<file path="config.mk">
export PLATFORM = ihp-sg13g2
export DESIGN_NAME = seq_div_32
export DESIGN_NICKNAME = d
export VERILOG_FILES = /design/src/rtl/seq_div_32.sv
export SDC_FILE = /design/constraint.sdc
export NUM_CORES = 1
export LEC_CHECK = 0
export BUFFER_PORTS_ARGS = -buffer_cell sg13g2_buf_2
export CAP_MARGIN = 25
export CORE_ASPECT_RATIO = 0.7
export CORE_UTILIZATION = 51
export DETAILED_ROUTE_END_ITERATION = 12
export GPL_TIMING_DRIVEN = 0
export MAX_ROUTING_LAYER = Metal4
export PLACE_DENSITY = 0.73
export SYNTH_ARGS = -nofsm -noshare
export SYNTH_HDL_FRONTEND = slang
export SYNTH_SLANG_ARGS = --single-unit
</file>
<file path="constraint.sdc">
create_clock -name clk -period 2.5 [get_ports clk]
set_input_delay 0.5 -clock clk [delete_from_list [all_inputs] [get_ports clk]]
set_output_delay 0.5 -clock clk [all_outputs]
set_load 0.02 [all_outputs]
</file>
<file path="src/rtl/seq_div_32.sv">
// Multi-cycle restoring divider: one quotient bit per cycle, Q/R registered when DONE rises.
// Define SEQ_DIV_SIGNED_EN to add the SIGNED input and two's-complement sign fix-up.
module seq_div_32 #(
    parameter int unsigned WIDTH = 32
) (
    input  logic             clk,
    input  logic             rst_n,
    input  logic             start,
    input  logic [WIDTH-1:0] dvd,
    input  logic [WIDTH-1:0] dvs,
`ifdef SEQ_DIV_SIGNED_EN
    input  logic             is_signed,
`endif
    output logic             busy,
    output logic             done,
    output logic [WIDTH-1:0] q,
    output logic [WIDTH-1:0] r,
    output logic             div0
);

    localparam int unsigned CntW = $clog2(WIDTH + 1);

    typedef enum logic [1:0] {StIdle, StBusy, StDone} state_e;

    state_e            state_q, state_d;
    logic [CntW-1:0]   cnt_q, cnt_d;
    logic [WIDTH-1:0]  rem_q, rem_d;
    logic [WIDTH-1:0]  quo_q, quo_d;
    logic [WIDTH-1:0]  dvs_q, dvs_d;
    logic [WIDTH-1:0]  q_q, q_d;
    logic [WIDTH-1:0]  r_q, r_d;
    logic              div0_q, div0_d;
    logic              negq_q, negq_d;
    logic              negr_q, negr_d;

    logic              sgn;
    logic              dvd_neg, dvs_neg;
    logic [WIDTH-1:0]  dvd_mag, dvs_mag;
    logic [WIDTH:0]    shifted;
    logic [WIDTH+1:0]  trial;
    logic              qbit;
    logic [WIDTH-1:0]  rem_next, quo_next;

`ifdef SEQ_DIV_SIGNED_EN
    assign sgn = is_signed;
`else
    assign sgn = 1'b0;
`endif

    assign dvd_neg = sgn & dvd[WIDTH-1];
    assign dvs_neg = sgn & dvs[WIDTH-1];
    assign dvd_mag = dvd_neg ? -dvd : dvd;
    assign dvs_mag = dvs_neg ? -dvs : dvs;

    // Partial remainder keeps its carry-out bit so divisors with the MSB set still work.
    assign shifted  = {rem_q, quo_q[WIDTH-1]};
    assign trial    = {1'b0, shifted} - {2'b00, dvs_q};
    assign qbit     = ~trial[WIDTH+1];
    assign rem_next = qbit ? trial[WIDTH-1:0] : shifted[WIDTH-1:0];
    assign quo_next = {quo_q[WIDTH-2:0], qbit};

    always_comb begin
        state_d = state_q;
        cnt_d   = cnt_q;
        rem_d   = rem_q;
        quo_d   = quo_q;
        dvs_d   = dvs_q;
        q_d     = q_q;
        r_d     = r_q;
        div0_d  = div0_q;
        negq_d  = negq_q;
        negr_d  = negr_q;
        case (state_q)
            StIdle, StDone: begin
                state_d = StIdle;
                if (start) begin
                    cnt_d  = '0;
                    div0_d = 1'b0;
                    if (dvs == '0) begin
                        state_d = StDone;
                        q_d     = '1;
                        r_d     = dvd;
                        div0_d  = 1'b1;
                    end else begin
                        state_d = StBusy;
                        rem_d   = '0;
                        quo_d   = dvd_mag;
                        dvs_d   = dvs_mag;
                        negq_d  = dvd_neg ^ dvs_neg;
                        negr_d  = dvd_neg;
                    end
                end
            end
            StBusy: begin
                rem_d = rem_next;
                quo_d = quo_next;
                cnt_d = cnt_q + 1'b1;
                if (cnt_q == CntW'(WIDTH - 1)) begin
                    state_d = StDone;
                    q_d     = negq_q ? -quo_next : quo_next;
                    r_d     = negr_q ? -rem_next : rem_next;
                end
            end
            default: state_d = StIdle;
        endcase
    end

    always_ff @(posedge clk or negedge rst_n) begin
        if (!rst_n) begin
            state_q <= StIdle;
            cnt_q   <= '0;
            rem_q   <= '0;
            quo_q   <= '0;
            dvs_q   <= '0;
            q_q     <= '0;
            r_q     <= '0;
            div0_q  <= 1'b0;
            negq_q  <= 1'b0;
            negr_q  <= 1'b0;
        end else begin
            state_q <= state_d;
            cnt_q   <= cnt_d;
            rem_q   <= rem_d;
            quo_q   <= quo_d;
            dvs_q   <= dvs_d;
            q_q     <= q_d;
            r_q     <= r_d;
            div0_q  <= div0_d;
            negq_q  <= negq_d;
            negr_q  <= negr_d;
        end
    end

    assign busy = (state_q == StBusy);
    assign done = (state_q == StDone);
    assign q    = q_q;
    assign r    = r_q;
    assign div0 = div0_q;

endmodule

</file>
==> results of run 1 <==
==> kinds of logic after synthesis <==
logic type	Yosys count	share of synthesized area (%)
DFF	169	47.7
AOI/OAI and AO/OA	295	16.3
xor gates and xnor gates	57	4.76
buffers and inverters	120	5.56
and+or+nand+nor	451	23.0
muxes	26	2.72
==> critical path: cells and delay by family, from the launching register on <==
kind / cells / cell delay (ns)
AO/OA/AOI/OAI: 3 / 0.23
XOR/XNOR: 1 / 0.12
buffers and inverters: 5 / 0.52
flip-flops: 1 / 0.16
multiplexers: 1 / 0.21
AND/OR/NAND/NOR: 6 / 0.97
==> layer usage <==
layer	GRT usage, %	part of all wire, %	wire length, µm
Metal2	25.8	46	20600
Metal3	22.0	50	22400
Metal4	0.135	3.4	1500
Metal5	-	0	0
==> sequential cells by signal (all words and copies together), names as in the netlist <==
signal   cells
q           32
div0         1
dvs_q       32
quo_q       32
state_q      2
rem_q       32
cnt_q        6
r           32
==> what timing repair did <==
| item | in CTS | in global routing |
|---|---|---|
| pin swaps | 2 | 13 |
| endpoints found under the setup margin | 34 | 62 |
| gates resized for setup | 3 | 20 |
| setup buffers | 2 | 11 |
| cloned | 0 | 0 |
==> path summary, 6_finish.rpt <==
check                                           from                    to  slack [ns]  cells after the start
worst min-delay path                q[0]$_DFFE_PN0P_      q[0]$_DFFE_PN0P_        0.28                      2
worst min register to register      q[0]$_DFFE_PN0P_      q[0]$_DFFE_PN0P_        0.28                      2
max in group asynchronous                      rst_n  quo_q[4]$_DFFE_PN0P_        1.01                      6
worst max-delay path            rem_q[9]$_DFFE_PN0P_     r[10]$_DFFE_PN0P_        0.14                     16
worst max register to register  rem_q[9]$_DFFE_PN0P_     r[10]$_DFFE_PN0P_        0.14                     16
min in group asynchronous                      rst_n     r[20]$_DFFE_PN0P_        0.69                      3
==> power breakdown <==
group          internal (mW)  total (mW)  switching [mW]
combinational           2.95        7.13            4.18
sequential              5.23        5.76           0.533
clock                   1.91        2.85           0.939
==> layout by cell type, fill, tap and decap left out, drive strengths merged, types with 17 or more instances in the layout <==
master,instances
a21o,17
mux2,26
nor4,20
o21ai,145
xnor2,42
a21oi,113
buf,360
dfrbpq,169
nor2b,38
inv,47
nand2,121
and2,18
nor3,20
nor2,97
nand2b,63
==> stage by stage <==
step	total power, mW	cells	setup TNS (ns)	hold WS, ns
6_report	15.7	1405	0	0.284
5_1_grt	16.5	1405	-0.0644	0.268
4_1_cts	15.4	1396	0	0.277
3_5_place_dp	12.5	1336	-13.84	0.276
2_1_floorplan	10.3	1118	0	0.263
3_3_place_gp	12.1	1251	-58.11	0.271
==> area by class of cell <==
| class | instances | area, µm² |
|---|---|---|
| Fill cell | 1723 | 12300 |
| Timing Repair Buffer | 231 | 1970 |
| Inverter | 38 | 207 |
| Clock buffer | 49 | 1500 |
| Buffer | 80 | 744 |
| Clock inverter | 9 | 49.0 |
| Sequential cell | 169 | 8280 |
| Multi-Input combinational cell | 829 | 8190 |
==> flow_results.org, run 1 <==
** Worst setup path
- STA classifies the critical path startpoint as a register.
- On the worst path, the slowest cell contributes a delay of 0.24 ns.
- Walking the worst path, the cells encountered are buf_2 > xor2_1 > or4_1 > nand3b_1 > or2_1 > buf_8 > a21oi_2 > nor3_2 > nor4_2 > buf_8 > buf_16 > buf_4 > nand3_1 > mux2_1 > a21oi_2 > o21ai_1.
- Largest fanout of any net on the critical path :: 8
- Data on the critical path is required at its endpoint by 2.74 ns.
- Arrival @ worst endpoint :: 2.60 ns
- STA classifies the critical path endpoint as a register.
- Slowest stage cell, crit path :: or4_1
- The worst setup path is of the register to register kind.

** Routing
- In this run the remaining antenna-violating nets after routing total 0.
- Via-per-instance ratio :: 6.41
- Dividing the detail-routed wire length by the instance count gives 31.7 µm.
- In the routed design, unresolved DRC markers number 0.
- For this block, the routed nets add up to 44,500 µm of wire.
- DR vias :: 9,006
- For this run, the detailed router's first-pass iteration total came to 5.
- Violation count after the first detailed-route iteration :: 597

** CTS
- CTS Root Cell :: buf_8
- Latest clock arrival within the worst-skew pair :: 0.38 ns
- Hold buffer count at cts :: 0
- Clock sinks :: 169
- Counting along the longest clock path gives a buffer depth of 3.
- The H-tree generated during clock tree synthesis spans 5 levels.
- Cts bufs inserted :: 49
- Clock-pin slew on the worst setup and hold paths :: 0.03 ns
- TritonCTS built the clock tree.

** Floorplanning
- Die Ht :: 189 µm
- Horizontal die dimension :: 256 µm
- Effective utilization at floorplan :: 52.3%
- Cell row count :: 40
- Total core area :: 0.0332 mm²
- Number of primary I/O pins :: 134
- The flow inserted 0 tap cells.
- Area of the die :: 0.0484 mm²

** Run status
- Violations in the final reports :: fanout limit
- Result of the run :: finished, violations left

** Synth
- Dominant cell by count in the synthesized netlist :: dfrbpq_1
- When the netlist entered floorplanning its net count stood at 1,185.
- The synthesized netlist occupies a cell area of 0.0174 mm².
- Sorting the synthesized cells by area gives the leading types as dfrbpq_1 (48%), o21ai_1 (7.6%), a21oi_1 (5.8%), nand2_1 (5.0%), nor2_1 (3.9%).
- Seq cells post-synth :: 169
- The number of different library cells used by synthesis comes to 36.
- Avg Inst Size Synth :: 15.5 µm²
- Top post-synthesis cells by count :: dfrbpq_1 (169), o21ai_1 (145), nand2_1 (120)
- Sequential-to-total area share from yosys stat :: 47.7%
- Cell count after synthesis :: 1,118
- Count of yosys warnings during synthesis :: 1
- dfrbpq_1 takes more of the synthesized area than any other cell.
- Commonest register cell after synthesis :: dfrbpq_1
- The top cell type by area accounts for 47.7% of the synthesized area.

** Timing
- The worst path uses 94.6% of the clock period.
- Worst clock skew on the final layout :: 0.0116 ns
- The number of max-fanout violations in the final report is 1.
- Timing would allow up to 0.423 GHz.
- Setup repair after global routing missed its margin :: yes
- After layout, the worst setup slack is 0.136 ns.
- Setup violations remaining at the end of the flow were counted as 0.
- Relative slew margins :: 86.0%
- Min Clock Period, post-route :: 2.36 ns
- The count of final max-slew check failures came to 0.
- The final-report hold violation count was 0.
- Worst Max-Slew Pin Slew :: 0.350 ns

** Finish
- The repair_antennas step left the layout with diodes totalling 0.
- After the last flow step, the layout net total stands at 1,465.
- Area growth from synthesis to layout :: 20.6%
- Final Util :: 63.0%
- The finished cells cover 0.0209 mm².
- Fraction of layout cells with a size suffix above 1 :: 16.3%

** Placed design
- Worst slack at placement :: -0.268 ns
- Placed cell areas :: 0.0192 mm²
- Quantity of I/O buffers inserted on ports :: 133
- The HPWL after detailed placement is 35,700 µm.
- Final weighted congestion in routability-driven placement :: 0.607

** GRT
- Overall global routing resource usage :: 16.5%
- The via count of the first global-routing pass is 9,235.
- The number of antenna violations at the first check in global routing was 0.
- After global routing the overflow that remains totals 0.
- Maximum number of pins on one net before global-route repair :: 17
- The first global-routing pass estimated 66,200 µm of wire.

** Pwr
- P_leak :: 902 nW
- Dividing total power by cell area gives a power density of 752 mW/mm².
- Across the VDD grid, the largest voltage drop is 18.7 mV.

** Min path
- Class of the tightest hold or removal check :: register to register

** Job
- Max-cap violations in this run came to 0.
Power figures use the tool's default switching activity.
==> run 2: changes to the inputs <==
BUFFER_PORTS_ARGS = unset   (was -buffer_cell sg13g2_buf_2)
DONT_BUFFER_PORTS = 1   (was unset)
PLACE_DENSITY = 0.68   (was 0.73)
==> flow_results.org, run 2 (same netlist as run 1, synthesis figures left out) <==
** Run status
- Result of the run :: finished, violations left
- Violations in the final reports :: fanout limit

** Routing
- Average wire per standard cell :: 34.1 µm (+7.8%)
- DR vias :: 8,379 (-7.0%)
- The count of antenna-violating nets left after detailed routing was 0 (unchanged).
- The first-pass iteration count of the detailed router was 5 (unchanged).
- The detailed-route wire length was 42,500 µm (-4.4%).
- Violation count after the first detailed-route iteration :: 549 (-8.0%)
- The post-detailed-route via-to-cell ratio came to 6.72 (+4.9%).
- Residual DRC :: 0 (unchanged)

** Timing
- Final Max Tran Viols :: 0 (unchanged)
- Max Clock Freq :: 0.412 GHz (-2.6%)
- Setup repair after global routing could not meet its margin everywhere.
- Pins over their fanout limit :: 1 (unchanged)
- The number of endpoints failing setup at the final stage is 0 (unchanged).
- The worst slew slack as a fraction of its limit came to 82.1% (-4.0 points).
- Final hold violations :: 0 (unchanged)
- The ratio of final minimum period to clock period came to 97.1% (+2.5 points).
- The final critical-path required period is 2.43 ns (+0.0637 ns).
- Worst Max-Slew Pin Slew :: 0.450 ns (+0.0994 ns)
- Worst clock skew on the final layout :: 0.0111 ns (-0.000427 ns)

** CTS
- Hold buffer count at cts :: 0 (unchanged)
- Latest clock arrival within the worst-skew pair :: 0.37 ns (about the same)
- The root buffer cell chosen for the clock tree is buf_8.
- Clock sinks :: 169 (unchanged)
- The buffer levels on the longest clock path was 3 (unchanged).
- TritonCTS clock tree :: done
- The H-tree depth was 5 (unchanged).
- Clock-pin slew on the worst setup and hold paths :: 0.03 ns (about the same)
- Cts bufs inserted :: 49 (unchanged)

** Worst setup path
- Crit Reg-Reg Startpoint :: rem_q[9]$_DFFE_PN0P_
- The number of cells on the worst reg-to-reg path is 16 (unchanged).
- The required time at the worst-slack endpoint is 2.75 ns (about the same).
- Maximum single-stage delay on the critical path :: 0.25 ns (about the same)
- The worst register-to-register path ends at r[10]$_DFFE_PN0P_.
- Among all stages on the critical path, the largest delay is contributed by or4_1.
- Following the worst setup path forward leads to its endpoint at r[10]$_DFFE_PN0P_.
- Cell breakdown of the critical path :: buf_2 > xor2_1 > or4_1 > nand3b_1 > or2_1 > buf_8 > a21oi_2 > nor3_2 > nor4_2 > buf_8 > buf_16 > buf_4 > nand3_1 > mux2_2 > a21oi_2 > o21ai_1
- The largest fanout on the critical path was 8 (unchanged).
- STA classifies the critical path startpoint as a register.
- Arrival @ worst endpoint :: 2.67 ns (+0.07 ns)
- Setup crit end kind :: register
- Setup slack, reg-to-reg :: 0.07 ns (-0.06 ns)
- The critical path is of the register to register type.
- Beginning of the critical path :: rem_q[9]$_DFFE_PN0P_

** Finish
- Number of diodes :: 0 (unchanged)
- Area occupied by registers :: 0.00828 mm² (about the same)
- The core occupancy in the finished layout is 58.8% (-4.2 points).
- Final net count :: 1,306 (-11%)
- Top library cells by usage in the layout, fill and taps aside :: dfrbpq_1 (168), o21ai_1 (145), buf_1 (122)
- The layout cell share with drive strength beyond 1 was 8.35% (-8.0 points).
- Area occupied by multi-input gates :: 0.00819 mm² (unchanged)
- Area growth from synthesis to layout :: 12.5%
- Most common cell after layout, fill and taps aside :: dfrbpq_1
- The number of filler instances in the final layout came to 1,747 (+1.4%).

** Min path
- Worst Hold Path Cells :: 2 (unchanged)
- In this run the worst hold path is classified as input port to register.

** Floorplanning
- Die Ht :: 189 µm (unchanged)
- The horizontal die dimension came to 256 µm (unchanged).
- The die area is 0.0484 mm² (unchanged).
- Total core area :: 0.0332 mm² (unchanged)
- Effective utilization at floorplan :: 52.3% (unchanged)
- The number of core rows is 40 (unchanged).
- The total number of tap cells came to 0 (unchanged).
- Number of primary I/O pins :: 134 (unchanged)

** GRT
- The via count of the first global-routing pass came to 8,577 (-7.1%).
- The Metal3 capacity usage during global routing came to 21.1% (-0.95 points).
- The total global routing track utilization was 15.8% (-0.63 points).
- Maximum number of pins on one net before global-route repair :: 170 (+153)
- Peak-usage layer in the global routing report :: Metal2
- The wire length of the first global-routing pass is 63,300 µm (-4.4%).
- Residual overflow from global routing :: 0 (unchanged)
- The fraction of Metal2 tracks used by global routing is 25.0% (-0.72 points).
- The global-route track usage on Metal4 came to 0% (-0.13 points).
- The number of antenna violations at the first check in global routing was 0 (unchanged).

** Job
- The number of max-capacitance violations reported came to 0 (unchanged).

** Placed design
- The routability congestion estimate from global placement came to 0.626 (+3.2%).
- The sum of net half-perimeters after detailed placement was 33,000 µm (-7.5%).
- Quantity of I/O buffers inserted on ports :: 0 (-100%)
## run 2: cell count changes in the layout (fill, tap and decap cells not counted), sizes merged
cell,previous run,this run
buf,360,201
## run 2: worst min path at each step
stage,slack (ns),startpoint,endpoint
final,0.22,dvs[27],dvs_q[27]$_DFFE_PN0P_
after global routing,0.19,dvs[27],dvs_q[27]$_DFFE_PN0P_
after CTS,0.21,dvs[9],dvs_q[9]$_DFFE_PN0P_
after detailed placement,0.28,rem_q[0]$_DFFE_PN0P_,rem_q[0]$_DFFE_PN0P_
after global placement,0.28,rem_q[0]$_DFFE_PN0P_,rem_q[0]$_DFFE_PN0P_
after floorplan,0.26,rem_q[0]$_DFFE_PN0P_,rem_q[0]$_DFFE_PN0P_
## run 2: per-layer routing
layer | up-vias | wire length (µm)
Metal1 | 4197 | -
Metal2 | 3989 | 19600
Metal3 | 193 | 21600
Metal4 | 0 | 1280
Metal5 | - | 0
## run 2: final cells by class
class / count / share of cell area, %
buffer: 80 / 3.84
clock buffer: 49 / 7.70
clock inverter: 9 / 0.251
inverter: 38 / 1.06
multi-input combinational: 829 / 41.9
sequential: 169 / 42.4
timing repair buffer: 72 / 2.89
## run 2: what timing repair did
item | 4_1_cts | 5_1_grt
setup buffers | 4 | 12
pin swaps | 4 | 8
resized for setup | 8 | 21
setup endpoints to repair | 35 | 57
## run 2: worst max-delay path, delay by kind of cell, from the launching register on
family                 cells  cell delay [ns]
AO/OA/AOI/OAI              3             0.22
XOR/XNOR                   1             0.12
buffers and inverters      5             0.52
flip-flops                 1             0.17
multiplexers               1             0.22
AND/OR/NAND/NOR            6             1.05
## run 2: stage by stage
stage	worst slack [ns]	area [µm²]	std cells	setup TNS, ns	hold slack [ns]
5_1_grt	-0.0596	19500	1246	-0.0726	0.194
3_5_place_dp	-0.298	17800	1175	-9.67	0.278
2_1_floorplan	0.477	17400	1118	0	0.263
4_1_cts	0.00576	19400	1237	0	0.205
3_3_place_gp	-0.0544	17400	1118	-0.320	0.277
6_report	0.0722	19500	1246	0	0.224
Power of run 2 is not shown: default switching activity piles up to over one toggle a cycle in this logic, so the estimate is an artifact.
==> run 3: changes to the inputs <==
clock period = 3.1 ns   (was 2.5 ns; I/O delays follow)
==> flow_results.org, run 3 (same netlist as run 1, synthesis figures left out) <==
** CTS
- The number of sinks on the clock net is 169 (unchanged).
- CTS Root Cell :: buf_8
- Latest clock arrival within the worst-skew pair :: 0.37 ns (about the same)
- CTS Buffer Depth :: 3 (unchanged)
- Post-cts sizing count :: 0 (-8)
- Number of H-tree branching levels :: 5 (unchanged)
- The post-CTS repair timing setup buffer count was 0 (-4).
- Hold buffer count at cts :: 0 (unchanged)
- Clock-pin slew on the worst setup and hold paths :: 0.03 ns (about the same)
- Cts bufs inserted :: 49 (unchanged)
- TritonCTS built the clock tree.

** GRT
- The wire length of the first global-routing pass is 63,100 µm (-0.23%).
- Overall global routing resource usage :: 15.8% (-0.027 points)
- The via count of the first global-routing pass is 8,545 (-0.37%).
- The largest net degree at the start of global routing was 170 (unchanged).
- Initial antenna violation count :: 0 (unchanged)
- Residual overflow from global routing :: 0 (unchanged)

** Min path
- Worst Hold Path Cells :: 2 (unchanged)
- Class of the tightest hold or removal check :: register to register

** Routing
- Violation count after the first detailed-route iteration :: 573 (+4.4%)
- First-pass iteration count of the detailed router :: 4 (-1)
- The DRC violation count after routing was 0 (unchanged).
- The number of vias after detailed routing is 8,326 (-0.63%).
- Average wire per standard cell :: 34.3 µm (+0.42%)
- The detailed-route wire length came to 42,300 µm (-0.63%).
- The post-detailed-route via-to-cell ratio is 6.75 (+0.42%).
- The count of antenna-violating nets left after detailed routing came to 0 (unchanged).

** Worst setup path
- Grouping stages by cell kind, the critical path spends the most delay in simple AND/OR/NAND/NOR gates.
- Largest fanout of any net on the critical path :: 8 (unchanged)
- Maximum single-stage delay on the critical path :: 0.29 ns (+0.04 ns)
- Classification of the worst setup path :: register to register
- Cell count along the critical path :: 17 (+1)
- Startpoint Class :: register
- Slowest stage cell, crit path :: nand3_1
- Cell breakdown of the critical path :: nor2b_2 > a221oi_1 > or3_1 > a221oi_1 > buf_4 > or2_1 > buf_8 > a21oi_2 > nor3_1 > nor4_2 > buf_8 > buf_16 > buf_1 > nand3_1 > mux2_1 > a21oi_2 > o21ai_1
- Setup crit end kind :: register
- Number of cells on the worst reg-to-reg path :: 17 (+1)
- Arrival @ worst endpoint :: 3.09 ns (+0.42 ns)
- Buffers & Inverters on Critical Path :: 5 (unchanged)
- The required time at the worst-slack endpoint is 3.34 ns (+0.59 ns).

** Run status
- Result of the run :: finished, violations left
- The checks that failed: fanout limit.

** Floorplanning
- Total core area :: 0.0332 mm² (unchanged)
- The top-level port count is 134 (unchanged).
- The horizontal die dimension came to 256 µm (unchanged).
- The vertical extent of the die came to 189 µm (unchanged).
- Effective utilization at floorplan :: 52.3% (unchanged)
- Cell row count :: 40 (unchanged)
- Area of the die :: 0.0484 mm² (unchanged)
- The total number of tap cells came to 0 (unchanged).

** Finish
- The number of nets in the finished design was 1,293 (-1.0%).
- Relative to the synthesized area, the layout overhead comes to 11.3%.
- The layout cell share with drive strength beyond 1 is 6.24% (-2.1 points).
- Most common cell after layout, fill and taps aside :: dfrbpq_1
- The number of antenna cells inserted came to 0 (unchanged).
- The number of filler instances in the final layout came to 1,751 (+0.23%).
- Top library cells by usage in the layout, fill and taps aside :: dfrbpq_1 (169), o21ai_1 (145), buf_1 (124)

** Timing
- The ratio of final minimum period to clock period is 91.9% (-5.2 points).
- TNS Setup :: 0 ns (unchanged)
- Setup ws final :: 0.251 ns (+0.179 ns)
- Pins over their fanout limit :: 1 (unchanged)
- The worst slew slack as a fraction of its limit is 81.3% (-0.72 points).
- Setup repair after global routing missed its margin :: no
- The number of endpoints failing setup at the final stage is 0 (unchanged).
- Final Max Tran Viols :: 0 (unchanged)
- The top achievable clock speed was 0.351 GHz (-15%).
- Worst Max-Slew Pin Slew :: 0.468 ns (+0.0181 ns)
- The final critical-path required period is 2.85 ns (+0.421 ns).
- The final clock skew is 0.0113 ns (+0.000205 ns).
- The final-report hold violation count was 0 (unchanged).

** Placed design
- The sum of net half-perimeters after detailed placement came to 33,000 µm (unchanged).
- Final weighted congestion in routability-driven placement :: 0.626 (unchanged)
- The worst slack at placement came to 0.256 ns (+0.554 ns).
- The number of I/O port buffers is 0 (unchanged).

** Job
- Count of maximum capacitance violations :: 0 (unchanged)
## run 3: cell count changes in the layout (fill, tap and decap cells not counted), sizes merged
cell and change:
buf -13
## run 3: worst paths after layout
kind / startpoint / end / slack, ns
worst max-delay path: quo_q[31]$_DFFE_PN0P_ / r[10]$_DFFE_PN0P_ / 0.25
worst min-delay path: rem_q[0]$_DFFE_PN0P_ / rem_q[0]$_DFFE_PN0P_ / 0.29
worst max register to register: quo_q[31]$_DFFE_PN0P_ / r[10]$_DFFE_PN0P_ / 0.25
worst min register to register: rem_q[0]$_DFFE_PN0P_ / rem_q[0]$_DFFE_PN0P_ / 0.29
max in group asynchronous: rst_n / dvs_q[12]$_DFFE_PN0P_ / 2.36
min in group asynchronous: rst_n / dvs_q[30]$_DFFE_PN0P_ / 0.38
## run 3: stage by stage
| step | instances | utilization [%] | instance area [µm²] | hold slack, ns |
|---|---|---|---|---|
| 6_report | 1233 | 58.2 | 19300 | 0.291 |
| 4_1_cts | 1233 | 58.2 | 19300 | 0.286 |
| 3_3_place_gp | 1118 | 52.3 | 17400 | 0.277 |
| 5_1_grt | 1233 | 58.2 | 19300 | 0.297 |
| 3_5_place_dp | 1175 | 53.5 | 17800 | 0.278 |
| 2_1_floorplan | 1118 | - | 17400 | 0.263 |
## run 3: area by class of cell
cell class	instances	area (µm²)	share of cell area (%)
clock inverters	9	49.0	0.253
multi-input cells	829	8120	42.0
inverters	38	207	1.07
flip-flops and latches	169	8280	42.8
plain buffers	82	758	3.92
clock buffers	49	1500	7.78
repair buffers	57	414	2.14
## run 3: worst reg2reg max path, delay by kind of cell, from the launching register on
family          cells  stage delay [ns]
simple gates        6             0.99
buf+inv             5             0.63
compound gates      5             0.61
flops               1             0.25
mux                 1             0.23
## run 3: metal layers
metal | track usage [%] | wire, µm
Metal2 | 25.0 | 19600
Metal3 | 21.1 | 21500
Metal4 | 0 | 1080
Metal5 | - | 0
Power of run 3 is left out for the same reason.
